`src/rtl/vec_pkg.sv`:
```
// Shared types and default sizes for the vector load/store unit.
// Build option: VEC_LSU_STRIDE_EN (see vec_addr_gen / vec_lsu).
package vec_pkg;

    localparam int ELEM_W_DEF   = 16;
    localparam int NUM_ELEM_DEF = 16;
    localparam int ADDR_W_DEF   = 16;

    // Transfer sequencer states; exported on the top-level state_dbg port.
    typedef enum logic [2:0] {
        IDLE  = 3'd0,
        LOAD  = 3'd1,
        DRAIN = 3'd2,
        STORE = 3'd3,
        DONE  = 3'd4
    } state_t;

endpackage

```
`src/rtl/vec_lsu_if.sv`:
```
// Single-port memory bus between the vector LSU (master) and memory (slave).
// Handshake: there is no back-pressure. RD or WR high for one cycle is one
// access at Addr; RD and WR are never high together. Read data is returned
// on DataIn exactly one cycle after the RD cycle. dataOut is zero unless WR.
interface vec_lsu_if #(
    parameter int ADDR_W = 16,
    parameter int ELEM_W = 16
);
    logic [ADDR_W-1:0] Addr;
    logic              RD;
    logic              WR;
    logic [ELEM_W-1:0] dataOut;
    logic [ELEM_W-1:0] DataIn;

    modport master (
        output Addr,
        output RD,
        output WR,
        output dataOut,
        input  DataIn
    );

    modport slave (
        input  Addr,
        input  RD,
        input  WR,
        input  dataOut,
        output DataIn
    );
endinterface

```
`src/rtl/vec_addr_gen.sv`:
```
// Element address generator: loads the base address, then advances by the
// captured stride once per step; arithmetic wraps modulo 2^ADDR_W.
// Build option: VEC_LSU_STRIDE_EN. Without it the step is a fixed +1 and no
// stride register or stride port exists.
module vec_addr_gen #(
    parameter int ADDR_W = vec_pkg::ADDR_W_DEF
) (
    input  logic              Clk1,
    input  logic              Reset,
    input  logic              load,
    input  logic              step,
    input  logic [ADDR_W-1:0] base,
`ifdef VEC_LSU_STRIDE_EN
    input  logic [ADDR_W-1:0] stride,
`endif
    output logic [ADDR_W-1:0] addr
);

`ifdef VEC_LSU_STRIDE_EN
    logic [ADDR_W-1:0] stride_q;

    // Address accumulator with stride captured at load; negative strides wrap naturally.
    always_ff @(posedge Clk1) begin
        if (Reset) begin
            addr     <= '0;
            stride_q <= '0;
        end else if (load) begin
            addr     <= base;
            stride_q <= stride;
        end else if (step) begin
            addr     <= addr + stride_q;
        end
    end
`else
    // Unit-stride address counter.
    always_ff @(posedge Clk1) begin
        if (Reset) begin
            addr <= '0;
        end else if (load) begin
            addr <= base;
        end else if (step) begin
            addr <= addr + 1'b1;
        end
    end
`endif

endmodule

```
`src/rtl/vec_lsu.sv`:
```
// Vector load/store unit: moves count+1 elements between a packed vector
// register and a single-port memory with read latency 1, one element per cycle.
// Build option: VEC_LSU_STRIDE_EN enables the signed stride input; otherwise
// the stride input is ignored and consecutive addresses are used.
module vec_lsu
    import vec_pkg::*;
#(
    parameter int ELEM_W   = ELEM_W_DEF,
    parameter int NUM_ELEM = NUM_ELEM_DEF,
    parameter int ADDR_W   = ADDR_W_DEF
) (
    input  logic                         Clk1,
    input  logic                         Reset,
    input  logic                         start,
    input  logic                         is_store,
    input  logic [ADDR_W-1:0]            base_addr,
    input  logic [ADDR_W-1:0]            stride,
    input  logic [$clog2(NUM_ELEM)-1:0]  count,
    input  logic [NUM_ELEM*ELEM_W-1:0]   st_data,
    output logic [NUM_ELEM*ELEM_W-1:0]   ld_data,
    output logic                         busy,
    output logic                         done,
    output state_t                       state_dbg,
    vec_lsu_if.master                    mem
);

    localparam int CNT_W = $clog2(NUM_ELEM);

    state_t                     state_q, state_d;
    logic [CNT_W-1:0]           idx_q;
    logic [CNT_W-1:0]           count_q;
    logic [NUM_ELEM*ELEM_W-1:0] st_q;
    logic                       rd_pend_q;
    logic [CNT_W-1:0]           rd_idx_q;
    logic [ADDR_W-1:0]          gen_addr;
    logic                       rd;
    logic                       wr;
    logic                       accept;
    logic                       last;

    assign accept    = (state_q == IDLE) && start;
    assign last      = (idx_q == count_q);
    assign state_dbg = state_q;

    vec_addr_gen #(
        .ADDR_W (ADDR_W)
    ) u_addr_gen (
        .Clk1   (Clk1),
        .Reset  (Reset),
        .load   (accept),
        .step   ((rd || wr) && !last),
        .base   (base_addr),
`ifdef VEC_LSU_STRIDE_EN
        .stride (stride),
`endif
        .addr   (gen_addr)
    );

`ifndef VEC_LSU_STRIDE_EN
    logic unused_stride;
    assign unused_stride = ^stride;
`endif

    // State register; Reset wins over any pending start.
    always_ff @(posedge Clk1) begin
        if (Reset) begin
            state_q <= IDLE;
        end else begin
            state_q <= state_d;
        end
    end

    // Next-state and per-state control outputs.
    always_comb begin
        state_d = state_q;
        busy    = 1'b1;
        done    = 1'b0;
        rd      = 1'b0;
        wr      = 1'b0;
        case (state_q)
            IDLE: begin
                busy = 1'b0;
                if (start) begin
                    state_d = is_store ? STORE : LOAD;
                end
            end
            LOAD: begin
                rd = 1'b1;
                if (last) begin
                    state_d = DRAIN;
                end
            end
            DRAIN: begin
                state_d = DONE;
            end
            STORE: begin
                wr = 1'b1;
                if (last) begin
                    state_d = DONE;
                end
            end
            DONE: begin
                done    = 1'b1;
                state_d = IDLE;
            end
            default: begin
                state_d = IDLE;
            end
        endcase
    end

    // Memory port drive; address and write data are forced to zero between accesses.
    always_comb begin
        mem.RD      = rd;
        mem.WR      = wr;
        mem.Addr    = (rd || wr) ? gen_addr : '0;
        mem.dataOut = wr ? st_q[int'(idx_q)*ELEM_W +: ELEM_W] : '0;
    end

    // Element index, captured request and load-return capture one cycle after each RD.
    always_ff @(posedge Clk1) begin
        if (Reset) begin
            idx_q     <= '0;
            count_q   <= '0;
            st_q      <= '0;
            ld_data   <= '0;
            rd_pend_q <= 1'b0;
            rd_idx_q  <= '0;
        end else begin
            rd_pend_q <= rd;
            rd_idx_q  <= idx_q;
            if (accept) begin
                idx_q   <= '0;
                count_q <= count;
                st_q    <= st_data;
                if (!is_store) begin
                    ld_data <= '0;
                end
            end else if ((rd || wr) && !last) begin
                idx_q <= idx_q + 1'b1;
            end
            if (rd_pend_q) begin
                ld_data[int'(rd_idx_q)*ELEM_W +: ELEM_W] <= mem.DataIn;
            end
        end
    end

endmodule

```
`src/flat_wrapper.sv`:
```
// flat-port wrapper written by rule: the top's interface ports become plain ports
module vec_lsu_flat import vec_pkg::*;
#(
    parameter int ELEM_W   = ELEM_W_DEF,
    parameter int NUM_ELEM = NUM_ELEM_DEF,
    parameter int ADDR_W   = ADDR_W_DEF
)
  (Clk1, Reset, start, is_store, base_addr, stride, count, st_data, ld_data, busy, done, state_dbg, mem_Addr, mem_RD, mem_WR, mem_dataOut, mem_DataIn);
  vec_lsu_if #(.ADDR_W(ADDR_W), .ELEM_W(ELEM_W)) mem_i ();
  input  logic Clk1;
  input  logic Reset;
  input  logic start;
  input  logic is_store;
  input  logic [ADDR_W-1:0] base_addr;
  input  logic [ADDR_W-1:0] stride;
  input  logic [$clog2(NUM_ELEM)-1:0] count;
  input  logic [NUM_ELEM*ELEM_W-1:0] st_data;
  output logic [NUM_ELEM*ELEM_W-1:0] ld_data;
  output logic busy;
  output logic done;
  output state_t state_dbg;
  output wire logic [$bits(mem_i.Addr)-1:0] mem_Addr;
  output wire logic [$bits(mem_i.RD)-1:0] mem_RD;
  output wire logic [$bits(mem_i.WR)-1:0] mem_WR;
  output wire logic [$bits(mem_i.dataOut)-1:0] mem_dataOut;
  input wire logic [$bits(mem_i.DataIn)-1:0] mem_DataIn;
  assign mem_Addr = mem_i.Addr;
  assign mem_RD = mem_i.RD;
  assign mem_WR = mem_i.WR;
  assign mem_dataOut = mem_i.dataOut;
  assign mem_i.DataIn = mem_DataIn;
  vec_lsu #(.ELEM_W(ELEM_W), .NUM_ELEM(NUM_ELEM), .ADDR_W(ADDR_W)) u_core (.Clk1(Clk1), .Reset(Reset), .start(start), .is_store(is_store), .base_addr(base_addr), .stride(stride), .count(count), .st_data(st_data), .ld_data(ld_data), .busy(busy), .done(done), .state_dbg(state_dbg), .mem(mem_i));
endmodule
```
`config.mk`:
```
export PLATFORM = ihp-sg13g2
export DESIGN_NAME = vec_lsu_flat
export DESIGN_NICKNAME = d
export VERILOG_FILES = /design/src/rtl/vec_pkg.sv /design/src/rtl/vec_lsu_if.sv /design/src/rtl/vec_addr_gen.sv /design/src/rtl/vec_lsu.sv /design/src/flat_wrapper.sv
export SDC_FILE = /design/constraint.sdc
export NUM_CORES = 1
export LEC_CHECK = 0
export BUFFER_PORTS_ARGS = -buffer_cell sg13g2_buf_2
export CAP_MARGIN = 20
export CORE_ASPECT_RATIO = 0.8
export CORE_UTILIZATION = 55
export CTS_BUF_LIST = sg13g2_buf_2
export CTS_CLUSTER_SIZE = 8
export DETAILED_ROUTE_END_ITERATION = 8
export PLACE_DENSITY = 0.84
export SYNTH_ARGS = -nofsm -noshare
export SYNTH_HDL_FRONTEND = slang
export SYNTH_SLANG_ARGS = --single-unit
```
`constraint.sdc`:
```
create_clock -name Clk1 -period 1.63 [get_ports Clk1]
set_input_delay 0.0815 -clock Clk1 [delete_from_list [all_inputs] [get_ports Clk1]]
set_output_delay 0.0815 -clock Clk1 [all_outputs]
set_load 0.01 [all_outputs]
```
Word level (Yosys, flattened, before mapping)
Cells that the tools add are included.
{"block": "totals", "ff_bits": 544, "word_cells": 48}
{"block": "op_classes", "n_addsub": 3, "n_eq_ne": 8, "shifts": 3, "muxes": 18, "reduce_logical": 8}
{"cell": "$mux W256", "count": 4}
{"cell": "$bwmux W256", "count": 1}
{"cell": "$shift A16 B33 Y256 const A", "count": 1}
{"cell": "$shiftx A16 B33 Y256", "count": 1}
{"cell": "$shiftx A256 B9 Y16", "count": 1}
{"cell": "$mux W16", "count": 4}
{"cell": "$neg A8 Y33", "count": 1}
{"cell": "$add A16 B1 Y16 const B", "count": 1}
{"cell": "$pmux W3 S4", "count": 1}
{"cell": "$mux W3", "count": 3}
{"cell": "$eq A3 B2 Y1 const B", "count": 2}
{"cell": "$add A4 B1 Y4 const B", "count": 1}
{"cell": "$eq A4 B4 Y1", "count": 1}
{"cell": "$mux W1", "count": 4}
{"cell": "$ne A2 B1 Y1 const B", "count": 2}
{"cell": "$eq A3 B1 Y1 const B", "count": 1}
{"cell": "$eq A3 B3 Y1 const B", "count": 1}
{"cell": "$logic_not A3 Y1", "count": 1}
{"cell": "$reduce_and A3 Y1", "count": 1}
{"cell": "$logic_and A1 B1 Y1", "count": 2}
{"cell": "$mux W2", "count": 1}
{"cell": "$ne A2 B2 Y1 const B", "count": 1}
{"cell": "$reduce_bool A2 Y1", "count": 1}
{"cell": "$reduce_or A2 Y1", "count": 1}
{"cell": "2 further kinds", "count": 2}

Longest topological paths before layout
Gate-level depths: netlist of the first run.
{"block": "logic_depth", "depth_word": 6, "depth_mapped": 10, "ltp_nobuf": 6}

Cells and area by module
Synthesis of the first run repeated with hierarchy kept, for this count alone.
{"block": "unflattened", "hier_cells": 2711, "hier_area_um2": 48007.9}
{"module": "vec_lsu", "instances": 1, "cells_each": 2607, "area_per_inst_um2": 46335.1, "seq_area_each_um2": 25866.1}
{"module": "vec_addr_gen", "instances": 1, "cells_each": 104, "area_per_inst_um2": 1672.9, "seq_area_each_um2": 783.8}

Least setup slack after synthesis of the first run
No wires, ideal clock.
{"block": "synth_path", "path_kind": "register to register", "from": "reg u_core.u_addr_gen.addr[5]", "to": "reg u_core.u_addr_gen.addr[15]", "arrival_ns": 1.071, "setup_slack_ns": 0.440, "stages_incl_launch_ff": 8, "cell_sequence": "dfrbpq_1 buf_8 nand4_1 or2_1 buf_4 nor4_2 mux2_1 a21o_1"}
{"block": "synth_via", "elab_chain_cells": 3}
{"item": "from (decl)", "line": "vec_addr_gen.sv:16", "text": "output logic [ADDR_W-1:0] addr"}
{"item": "from (signal assigned)", "line": "vec_addr_gen.sv:40", "text": "addr <= base;"}
{"item": "from (signal assigned)", "line": "vec_addr_gen.sv:42", "text": "addr <= addr + 1'b1;"}
{"item": "$add A16 B1 Y16", "line": "vec_addr_gen.sv:42"}
{"item": "$mux W16", "line": "vec_addr_gen.sv:41", "text": "end else if (step) begin"}
{"item": "$mux W16", "line": "vec_addr_gen.sv:39", "text": "end else if (load) begin"}
No other way between the ends. The select of a mux whose other input is x is not followed.
A chain may end at the register's enable or synchronous reset.

Worst setup path in the final report of the first run
{"block": "layout_path", "from": "reg u_core.idx_q[1]", "to": "out mem_dataOut[0]"}
{"block": "layout_via", "elab_chain_cells": 2}
{"item": "from (decl)", "line": "vec_lsu.sv:30", "text": "logic [CNT_W-1:0] idx_q;"}
{"item": "from (signal assigned)", "line": "vec_lsu.sv:140", "text": "idx_q <= idx_q + 1'b1;"}
{"item": "$shiftx A256 B9 Y16", "line": "vec_lsu.sv:117", "text": "mem.dataOut = wr ? st_q[int'(idx_q)*ELEM_W +: ELEM_W] : '0;"}
{"item": "$mux W16", "line": "vec_lsu.sv:117"}
{"item": "to (decl)", "line": "flat_wrapper.sv:25", "text": "output wire logic [$bits(mem_i.dataOut)-1:0] mem_dataOut;"}
No other way between the ends.

==> flow_metrics.py, run 1 <==
metrics = {
    "outcome": {
        "status": "complete, but fails checks",
        "violations": "fanout limit, setup timing",
    },
    "floorplanning": {
        "die-height_um": 298,
        "die_w_um": 364,
        "rows": 69,
        "boundaryPins": 607,
        "n_tap_cell": 0,
        "dieArea_sq_mm": 0.109,
        "start_util_pct": 55.6,
        "coreArea_sq_mm": 0.0856,
    },
    "setup_path": {
        "worstPathMaxFanout": 8,
        "cp-end-kind": "primary output",
        "cp_slowest_stage_delay_ns": 0.24,
        "worstPathRequired_ns": 1.55,
        "cp_common_cell": "buf_8",
        "crit_buf_inv": 4,
        "crit_arrival_ns": 2.05,
        "cp_top_family": "buffers and inverters",
        "crit_type": "flip-flop to primary output",
        "start_kind": "flip-flop",
        "critPathSlowestCell": "a22oi_1",
        "cp_cell_sequence": "buf_8 > buf_2 > buf_8 > mux4_1 > a22oi_1 > nand2_2 > buf_8",
    },
    "power_and_ir_drop": {
        "peakVddDrop_mv": 11.1,
        "cellLeakagePower_nw": 1640,
        "powerDensity_mw_per_mm2": 433,
        "p_total_mw": 30.0,
    },
    "cells_and_area": {
        "drive_above_1_share_pct": 19.4,
        "areaGrowthSynthToFinish_pct": 45.6,
        "fin_nets": 5062,
        "layout_common_cells": "840 x buf_2, 791 x nand2_1, 576 x dlygate4sd3_1, 544 x tiehi, 539 x dfrbpq_1",
        "final_common_cell": "buf_2",
        "antenna_cells": 0,
    },
    "worst_hold_path": {
        "hp-class": "input port to flip-flop",
    },
    "placement": {
        "portBuffers": 590,
        "dp_slack_ns": 0.149,
        "hpwl_um": 102000,
        "gp_congestion": 0.534,
    },
    "timing": {
        "timing.hold.ws_ns": 0.0810,
        "layout_min_cycle_time_ns": 2.13,
        "hold_viol_final": 0,
        "fin_crit_sh_pct": 131,
        "rsz0062_at_grt": "true",
        "drv_slew": 0,
        "layout_setup_ws_ns": -0.501,
        "final.setup_skew_ns": 0.0727,
        "max_freq_mhz": 469,
        "setup_violations": 20,
        "worstMarginPinSlew_ns": 0.635,
        "drv_fanout": 1,
        "relSlewSlack_pct": 74.7,
    },
    "logic_synthesis": {
        "ys_types": 36,
        "synth_ff_type": "dfrbpq_1",
        "synth_top_area_cell": "dfrbpq_1",
        "synth_top_cell_area_share_pct": 56.0,
        "ys_seq_area_share_pct": 56.0,
        "synthTopCellsByArea": "dfrbpq_1 56%, nand2_1 12%, a21oi_1 10%, mux4_1 5.1%, nand3_1 5.0%",
        "synth_area_per_cell_sq_um": 17.5,
        "synthCells": 2720,
        "yosys_warnings": 1,
        "synth-seq-cells": 544,
        "mappedNetlistArea_sq_mm": 0.0476,
    },
    "cts": {
        "ctsHtreeMaxLevel": 5,
        "cts.sinks": 544,
        "clk_pin_slew_ns": 0.07,
        "clock-root-buffer": "buf_2",
        "cts_tree": "done",
        "clk_latency_ns": 0.71,
        "cts_inserted_buffers": 170,
        "clk_path_buf_depth": 4,
    },
    "drt": {
        "firstDrtPassIters": 8,
        "drcViolationCount": 0,
        "vias": 33400,
        "routedWlPerCell_um": 42.1,
        "drt_iter0_markers": 4705,
        "avgViaCountPerCell": 6.94,
        "ant_nets": 0,
        "wirelength_um": 203000,
    },
    "grt": {
        "grt_overflow": 0,
        "antenna_found_initial": 0,
        "grt_pass1_vias": 29300,
        "grt_max_degree": 17,
        "grt_pass1_wl_um": 257000,
        "grtUsageTotal_pct": 21.5,
    },
    "run": {
        "drv_cap": 0,
    },
}
[state kept, by name (all words and copies together) (netlist names)]
register and flops:
u_core.idx_q 4, u_core.rd_idx_q 4, u_core.u_addr_gen.addr 16, u_core.rd_pend_q 1
u_core.count_q 4, u_core.st_q 256, u_core.ld_data 256, u_core.state_dbg 3
[path summary, 6_finish.rpt]
path                       startpoint                   to  slack, ns  cells after the start
setup / recovery      u_core.idx_q[1]       mem_dataOut[0]      -0.50                      7
hold / removal         mem_DataIn[13]  u_core.ld_data[205]       0.08                      4
setup reg to reg  u_core.state_dbg[0]     u_core.st_q[183]      -0.07                     10
hold reg to reg    u_core.ld_data[85]   u_core.ld_data[85]       0.30                      2
[worst register-to-register path, stage by stage (launching register included)]
cell and delay, ns:
dfrbpq_2 0.21, buf_2 0.11, nor3_2 0.05, buf_2 0.10, nand2_1 0.06, buf_4 0.12
buf_2 0.11, buf_1 0.23, buf_2 0.20, nand2_1 0.09, a21oi_1 0.29
[cells in the mapped netlist, types with 4 or more instances]
cell	n
dfrbpq_1	544
xor2_1	7
xnor2_1	11
a22oi_1	32
and3_1	4
nand4_1	10
a21oi_1	530
nand2b_1	8
inv_1	9
buf_4	40
buf_8	39
nand3_1	262
nor2b_1	23
and2_1	19
nor3_1	17
buf_1	98
buf_2	128
and4_1	5
o21ai_1	15
or2_1	10
mux4_1	64
nand2_1	803
nor2_1	22
[power breakdown]
part	switching [mW]	internal (mW)	total (mW)
logic	2.43	1.92	4.35
registers	0.441	18.7	19.1
clock network	4.24	2.27	6.51
total	7.11	22.9	30.0
[what timing repair did]
| action | CTS | global route |
|---|---|---|
| hold buffers | 507 | 69 |
| cloned | 0 | 0 |
| resized for setup | 52 | 56 |
| setup buffers | 12 | 31 |
| pin swaps | 23 | 25 |
| hold endpoints to repair | 424 | 95 |
| endpoints found under the setup margin | 30 | 141 |
[through the flow]
step / TNS, ns / utilization (%) / std cells / instance area (sq um)
after floorplan: 0 / - / 3263 / 51600
after global placement: 0 / 66.5 / 3961 / 57000
after detailed placement: 0 / 66.5 / 3961 / 57000
after CTS: -4.07 / 79.0 / 4712 / 67600
after global routing: -8.00 / 81.0 / 4811 / 69400
final: -5.79 / 81.0 / 4811 / 69400
[metal layers]
layer | vias to the layer above | GRT usage (%) | routed length (um) | share of wire [%]
Metal1 | 13300 | - | - | -
Metal3 | 4019 | 23.2 | 61600 | 30
Metal5 | - | 0 | 1200 | 0.59
Metal2 | 15700 | 54.5 | 87900 | 43
Metal4 | 422 | 12.8 | 52100 | 26
[area by class of cell]
| cell class | count | area [sq um] |
|---|---|---|
| multi-input cells | 1861 | 17600 |
| fillers | 2920 | 16300 |
| inverters | 9 | 52.6 |
| flip-flops and latches | 544 | 26700 |
| repair buffers | 1620 | 19100 |
| tie cells | 544 | 3950 |
| clock inverters | 56 | 319 |
| clock buffers | 177 | 1610 |
[logic make-up after synthesis]
family,count (synthesis),synth area share (%)
other,1,0.0152
and+or+nand+nor,1196,19.9
xor gates and xnor gates,18,0.549
DFF,544,56.0
muxes,66,5.20
buffers and inverters,314,7.18
AOI/OAI and AO/OA,581,11.2
Power figures use the tool's default switching activity.
==> run 2, diff against run 1 <==
--- a/config.mk
+++ b/config.mk
@@ -12,6 +12,7 @@
 export CTS_BUF_LIST = sg13g2_buf_2
 export CTS_CLUSTER_SIZE = 8
 export DETAILED_ROUTE_END_ITERATION = 8
+export GPL_TIMING_DRIVEN = 0
 export PLACE_DENSITY = 0.84
 export SYNTH_ARGS = -nofsm -noshare
 export SYNTH_HDL_FRONTEND = slang
==> flow_metrics.py, run 2 (same netlist as run 1, synthesis figures left out) <==
metrics = {
    "setup_path": {
        "worstPathMaxFanout": 6,
        "cp-end-kind": "primary output",
        "start_kind": "flip-flop",
        "crit_arrival_ns": 2.10,
        "worstSetupStartpoint": "u_core.idx_q[0]",
        "crit_type": "flip-flop to primary output",
        "timing.rr.start": "u_core.state_dbg[1]",
        "worstPathRequired_ns": 1.55,
    },
    "power_and_ir_drop": {
        "powerDensity_mw_per_mm2": 434,
        "peakVddDrop_mv": 8.92,
        "cellLeakagePower_nw": 1610,
    },
    "grt": {
        "grt_max_degree": 17,
        "grtUsageTotal_pct": 23.4,
        "grt_pass1_vias": 30300,
        "grt_pass1_wl_um": 276000,
        "antenna_found_initial": 1,
        "grt_overflow": 0,
    },
    "drt": {
        "drcViolationCount": 0,
        "wl_metal2_um": 91200,
        "top_layer": "Metal5",
        "route.metal3.wl_um": 73300,
        "wl_metal4_um": 64600,
        "drt_iter0_markers": 5970,
        "wirelength_um": 232000,
        "ant_nets": 0,
        "vias": 36100,
        "firstDrtPassIters": 9,
        "avgViaCountPerCell": 7.38,
        "routedWlPerCell_um": 47.4,
    },
    "timing": {
        "max_freq_mhz": 459,
        "relSlewSlack_pct": 83.8,
        "setup_violations": 190,
        "drv_fanout": 1,
        "layout_min_cycle_time_ns": 2.18,
        "worstMarginPinSlew_ns": 0.406,
        "fin_crit_sh_pct": 134,
        "drv_slew": 0,
        "setup_tns_ns": -13.91,
        "final.setup_skew_ns": 0.0791,
        "layout_setup_ws_ns": -0.551,
        "rsz0062_at_grt": "true",
        "hold_viol_final": 0,
    },
    "floorplanning": {
        "rows": 69,
        "coreArea_sq_mm": 0.0856,
        "dieArea_sq_mm": 0.109,
        "n_tap_cell": 0,
        "start_util_pct": 55.6,
        "die_w_um": 364,
        "boundaryPins": 607,
        "die-height_um": 298,
    },
    "cts": {
        "cts_tree": "done",
        "clk_path_buf_depth": 4,
        "cts_inserted_buffers": 172,
        "cts.sinks": 544,
        "ctsHtreeMaxLevel": 5,
        "clk_latency_ns": 0.70,
        "clk_pin_slew_ns": 0.06,
        "clock-root-buffer": "buf_2",
    },
    "outcome": {
        "status": "complete, but fails checks",
        "violations": "fanout limit, setup timing",
    },
    "cells_and_area": {
        "top_regs": "u_core.ld_data: 256 flops, u_core.st_q: 256 flops, u_core.u_addr_gen.addr: 16 flops",
        "fin_nets": 5154,
        "drive_above_1_share_pct": 23.4,
        "final_common_cell": "buf_2",
        "fill_cells": 2509,
        "finalNonFillerCells": 4894,
        "layout_common_cells": "920 x buf_2, 792 x nand2_1, 566 x dlygate4sd3_1, 544 x tiehi, 539 x dfrbpq_1",
        "areaGrowthSynthToFinish_pct": 50.3,
    },
    "placement": {
        "placed_cells": 4057,
        "gp_congestion": 0.550,
        "hpwl_um": 119000,
        "portBuffers": 572,
    },
    "run": {
        "drv_cap": 0,
    },
    "worst_hold_path": {
        "hp-class": "input port to flip-flop",
        "hold_path_startpoint": "mem_DataIn[1]",
    },
}
## run 2: timing repair
action / in CTS / in global routing
hold endpoints to repair: 389 / 128
setup buffers: 26 / 26
hold buffers: 439 / 128
endpoints found under the setup margin: 428 / 401
pin swaps: 25 / 32
resized for setup: 169 / 141
## run 2: routing by layer
metal / GRT usage [%] / vias to the layer above
Metal3: 27.7 / 5076
Metal4: 13.6 / 797
Metal5: 0.0884 / -
Metal2: 56.5 / 16800
Metal1: - / 13400
## run 2: final timing paths
path,endpoint,slack [ns],depth (start not counted)
setup / recovery,mem_dataOut[12],-0.55,11
hold / removal,u_core.ld_data[193],0.07,4
setup reg to reg,u_core.st_q[34],-0.14,10
hold reg to reg,u_core.ld_data[78],0.31,2
## run 2: through the flow
stage / worst slack [ns] / hold slack [ns] / utilization, % / power (mW) / cell area [sq um]
floorplan: 0.440 / 0.187 / - / 21.0 / 51600
global placement: -0.103 / 0.252 / 66.3 / 22.0 / 56800
detailed placement: -0.703 / 0.254 / 68.2 / 22.4 / 58400
CTS: -0.327 / 0.0000467 / 80.1 / 28.4 / 68600
global route: -0.629 / 0.0177 / 83.6 / 31.2 / 71600
finish: -0.551 / 0.0739 / 83.6 / 31.1 / 71600
## run 2: area by class of cell
class                           count  area, sq um  area share, %
Sequential cell                   544        26700           37.2
Multi-Input combinational cell   1861        17700           24.8
Timing Repair Buffer             1409        17700           24.7
Tie cell                          544         3950           5.52
Buffer                            301         3630           5.08
Clock buffer                      177         1610           2.24
Clock inverter                     48          278          0.388
Inverter                            9         50.8         0.0710
Antenna cell                        1         5.44        0.00760
## run 2: power breakdown
part	switching, mW	internal [mW]
logic	2.89	2.23
clock network	4.53	2.27
registers	0.460	18.7
total	7.88	23.2
## run 2: critical path, cell delays in order, from the launching register on
cell	delay, ns
dfrbpq_2	0.21
buf_8	0.09
buf_16	0.07
buf_16	0.07
buf_16	0.07
buf_16	0.07
buf_8	0.07
buf_16	0.07
mux4_1	0.29
a22oi_1	0.15
nand2_1	0.15
buf_2	0.14
==> run 3, diff against run 2 <==
--- a/config.mk
+++ b/config.mk
@@ -13,7 +13,7 @@
 export CTS_CLUSTER_SIZE = 8
 export DETAILED_ROUTE_END_ITERATION = 8
 export GPL_TIMING_DRIVEN = 0
-export PLACE_DENSITY = 0.84
+export PLACE_DENSITY = 0.82
 export SYNTH_ARGS = -nofsm -noshare
 export SYNTH_HDL_FRONTEND = slang
 export SYNTH_SLANG_ARGS = --single-unit
==> flow_metrics.py, run 3 (same netlist as run 1, synthesis figures left out) <==
metrics = {
    "floorplanning": {
        "die-height_um": 298,
        "dieArea_sq_mm": 0.109,
        "die_w_um": 364,
        "start_util_pct": 55.6,
        "boundaryPins": 607,
        "n_tap_cell": 0,
        "coreArea_sq_mm": 0.0856,
        "rows": 69,
    },
    "cts": {
        "cts_inserted_buffers": 172,
        "clk_latency_ns": 0.68,
        "clock-root-buffer": "buf_2",
        "cts.sinks": 544,
        "clk_pin_slew_ns": 0.09,
        "ctsHtreeMaxLevel": 5,
        "clk_path_buf_depth": 4,
        "cts_tree": "done",
    },
    "setup_path": {
        "r2r_slack_ns": -0.15,
        "cp_common_cell": "buf_16",
        "r2r_cells": 11,
        "cp.depth": 9,
        "crit_buf_inv": 6,
        "start_kind": "flip-flop",
        "rr_endpoint": "u_core.st_q[129]",
        "cp-end-kind": "primary output",
        "cp_cell_sequence": "buf_8 > buf_16 > buf_16 > buf_16 > buf_2 > mux4_1 > a22oi_1 > nand2_2 > buf_8",
        "worstPathMaxFanout": 6,
        "worstSetupStartpoint": "u_core.idx_q[0]",
        "critPathSlowestCell": "mux4_1",
        "cp-endpoint": "mem_dataOut[9]",
        "timing.rr.start": "u_core.state_dbg[1]",
        "crit_arrival_ns": 2.15,
        "cp_top_family": "buffers and inverters",
        "worstPathRequired_ns": 1.55,
        "crit_type": "flip-flop to primary output",
        "cp_slowest_stage_delay_ns": 0.29,
    },
    "cells_and_area": {
        "finalInstanceArea_sq_mm": 0.0720,
        "fin_nets": 5153,
        "areaGrowthSynthToFinish_pct": 51.2,
        "layout_common_cells": "912 x buf_2, 782 x nand2_1, 572 x dlygate4sd3_1, 544 x tiehi, 539 x dfrbpq_1",
        "drive_above_1_share_pct": 23.9,
        "finalNonFillerCells": 4900,
        "fill_cells": 2557,
        "final_core_util_pct": 84.1,
        "final_common_cell": "buf_2",
        "top_regs": "u_core.ld_data: 256 flops, u_core.st_q: 256 flops, u_core.u_addr_gen.addr: 16 flops",
    },
    "power_and_ir_drop": {
        "cellLeakagePower_nw": 1580,
        "powerDensity_mw_per_mm2": 432,
        "peakVddDrop_mv": 9.08,
        "p_total_mw": 31.1,
    },
    "placement": {
        "placed_cells": 4057,
        "gp_congestion": 0.531,
        "portBuffers": 572,
        "hpwl_um": 120000,
        "placed_area_sq_mm": 0.0584,
        "dp_slack_ns": -0.685,
    },
    "run": {
        "drv_cap": 0,
    },
    "grt": {
        "grt_max_degree": 17,
        "grt_pass1_vias": 30500,
        "grtUsageTotal_pct": 23.4,
        "antenna_found_initial": 2,
        "grt_pass1_wl_um": 276000,
        "grt_overflow": 0,
    },
    "drt": {
        "route.metal3.wl_um": 73200,
        "wl_metal4_um": 62100,
        "firstDrtPassIters": 5,
        "wl_metal2_um": 91000,
        "ant_nets": 0,
        "drcViolationCount": 0,
        "vias": 35400,
        "wirelength_um": 229000,
        "avgViaCountPerCell": 7.23,
        "routedWlPerCell_um": 46.7,
        "drt_iter0_markers": 5537,
    },
    "worst_hold_path": {
        "hp-class": "input port to flip-flop",
        "hold_path_startpoint": "base_addr[2]",
    },
    "timing": {
        "fin_crit_sh_pct": 137,
        "rsz0062_at_grt": "true",
        "layout_min_cycle_time_ns": 2.23,
        "worstMarginPinSlew_ns": 0.341,
        "timing.hold.ws_ns": 0.0738,
        "setup_violations": 113,
        "drv_fanout": 1,
        "setup_tns_ns": -14.04,
        "relSlewSlack_pct": 86.4,
        "hold_viol_final": 0,
        "drv_slew": 0,
        "layout_setup_ws_ns": -0.600,
        "final.setup_skew_ns": 0.0551,
        "max_freq_mhz": 448,
    },
    "outcome": {
        "status": "complete, but fails checks",
        "violations": "fanout limit, setup timing",
    },
}
-- run 3: how the worst min path moves through the flow --
| stage | depth (start not counted) | endpoint |
|---|---|---|
| after floorplan | 2 | u_core.count_q[0] |
| after global placement | 3 | u_core.st_q[164] |
| after detailed placement | 3 | u_core.st_q[104] |
| after CTS | 4 | u_core.st_q[56] |
| after global routing | 4 | u_core.u_addr_gen.addr[2] |
| final | 4 | u_core.u_addr_gen.addr[2] |
-- run 3: worst reg2reg max path, stage delays in order, from the launching register on --
cell	delay, ns
dfrbpq_2	0.22
buf_4	0.13
nor3_2	0.07
buf_1	0.10
nand2_2	0.05
buf_4	0.10
buf_8	0.09
buf_4	0.11
buf_2	0.13
buf_2	0.20
nand2_1	0.12
a21oi_1	0.29
-- run 3: layout make-up --
cell class              count  area (sq um)  share of cell area (%)
diodes                      2          10.9                  0.0151
plain buffers             302          3750                    5.20
clock buffers             177          1610                    2.23
clock inverters            54           305                   0.423
inverters                   9          50.8                  0.0705
multi-input cells        1861         17800                    24.7
flip-flops and latches    544         26700                    37.0
tie cells                 544          3950                    5.48
repair buffers           1407         17900                    24.9
-- run 3: timing repair --
action                                  4_1_cts  5_1_grt
setup buffers                                28       16
endpoints found under the hold margin       394       74
hold buffers                                505       67
pin swaps                                    32       26
resized for setup                           197      181
endpoints found under the setup margin      453      429
-- run 3: layer usage --
metal	vias to the layer above	share of wire [%]	global-route usage, %
Metal1	13400	-	-
Metal2	16500	40	56.0
Metal3	4846	32	27.8
Metal4	681	27	13.7
Metal5	-	1.1	0.0947
-- run 3: power breakdown --
part | total (mW) | switching, mW | internal, mW
registers | 19.1 | 0.443 | 18.7
logic | 5.22 | 2.89 | 2.33
clock network | 6.74 | 4.47 | 2.27
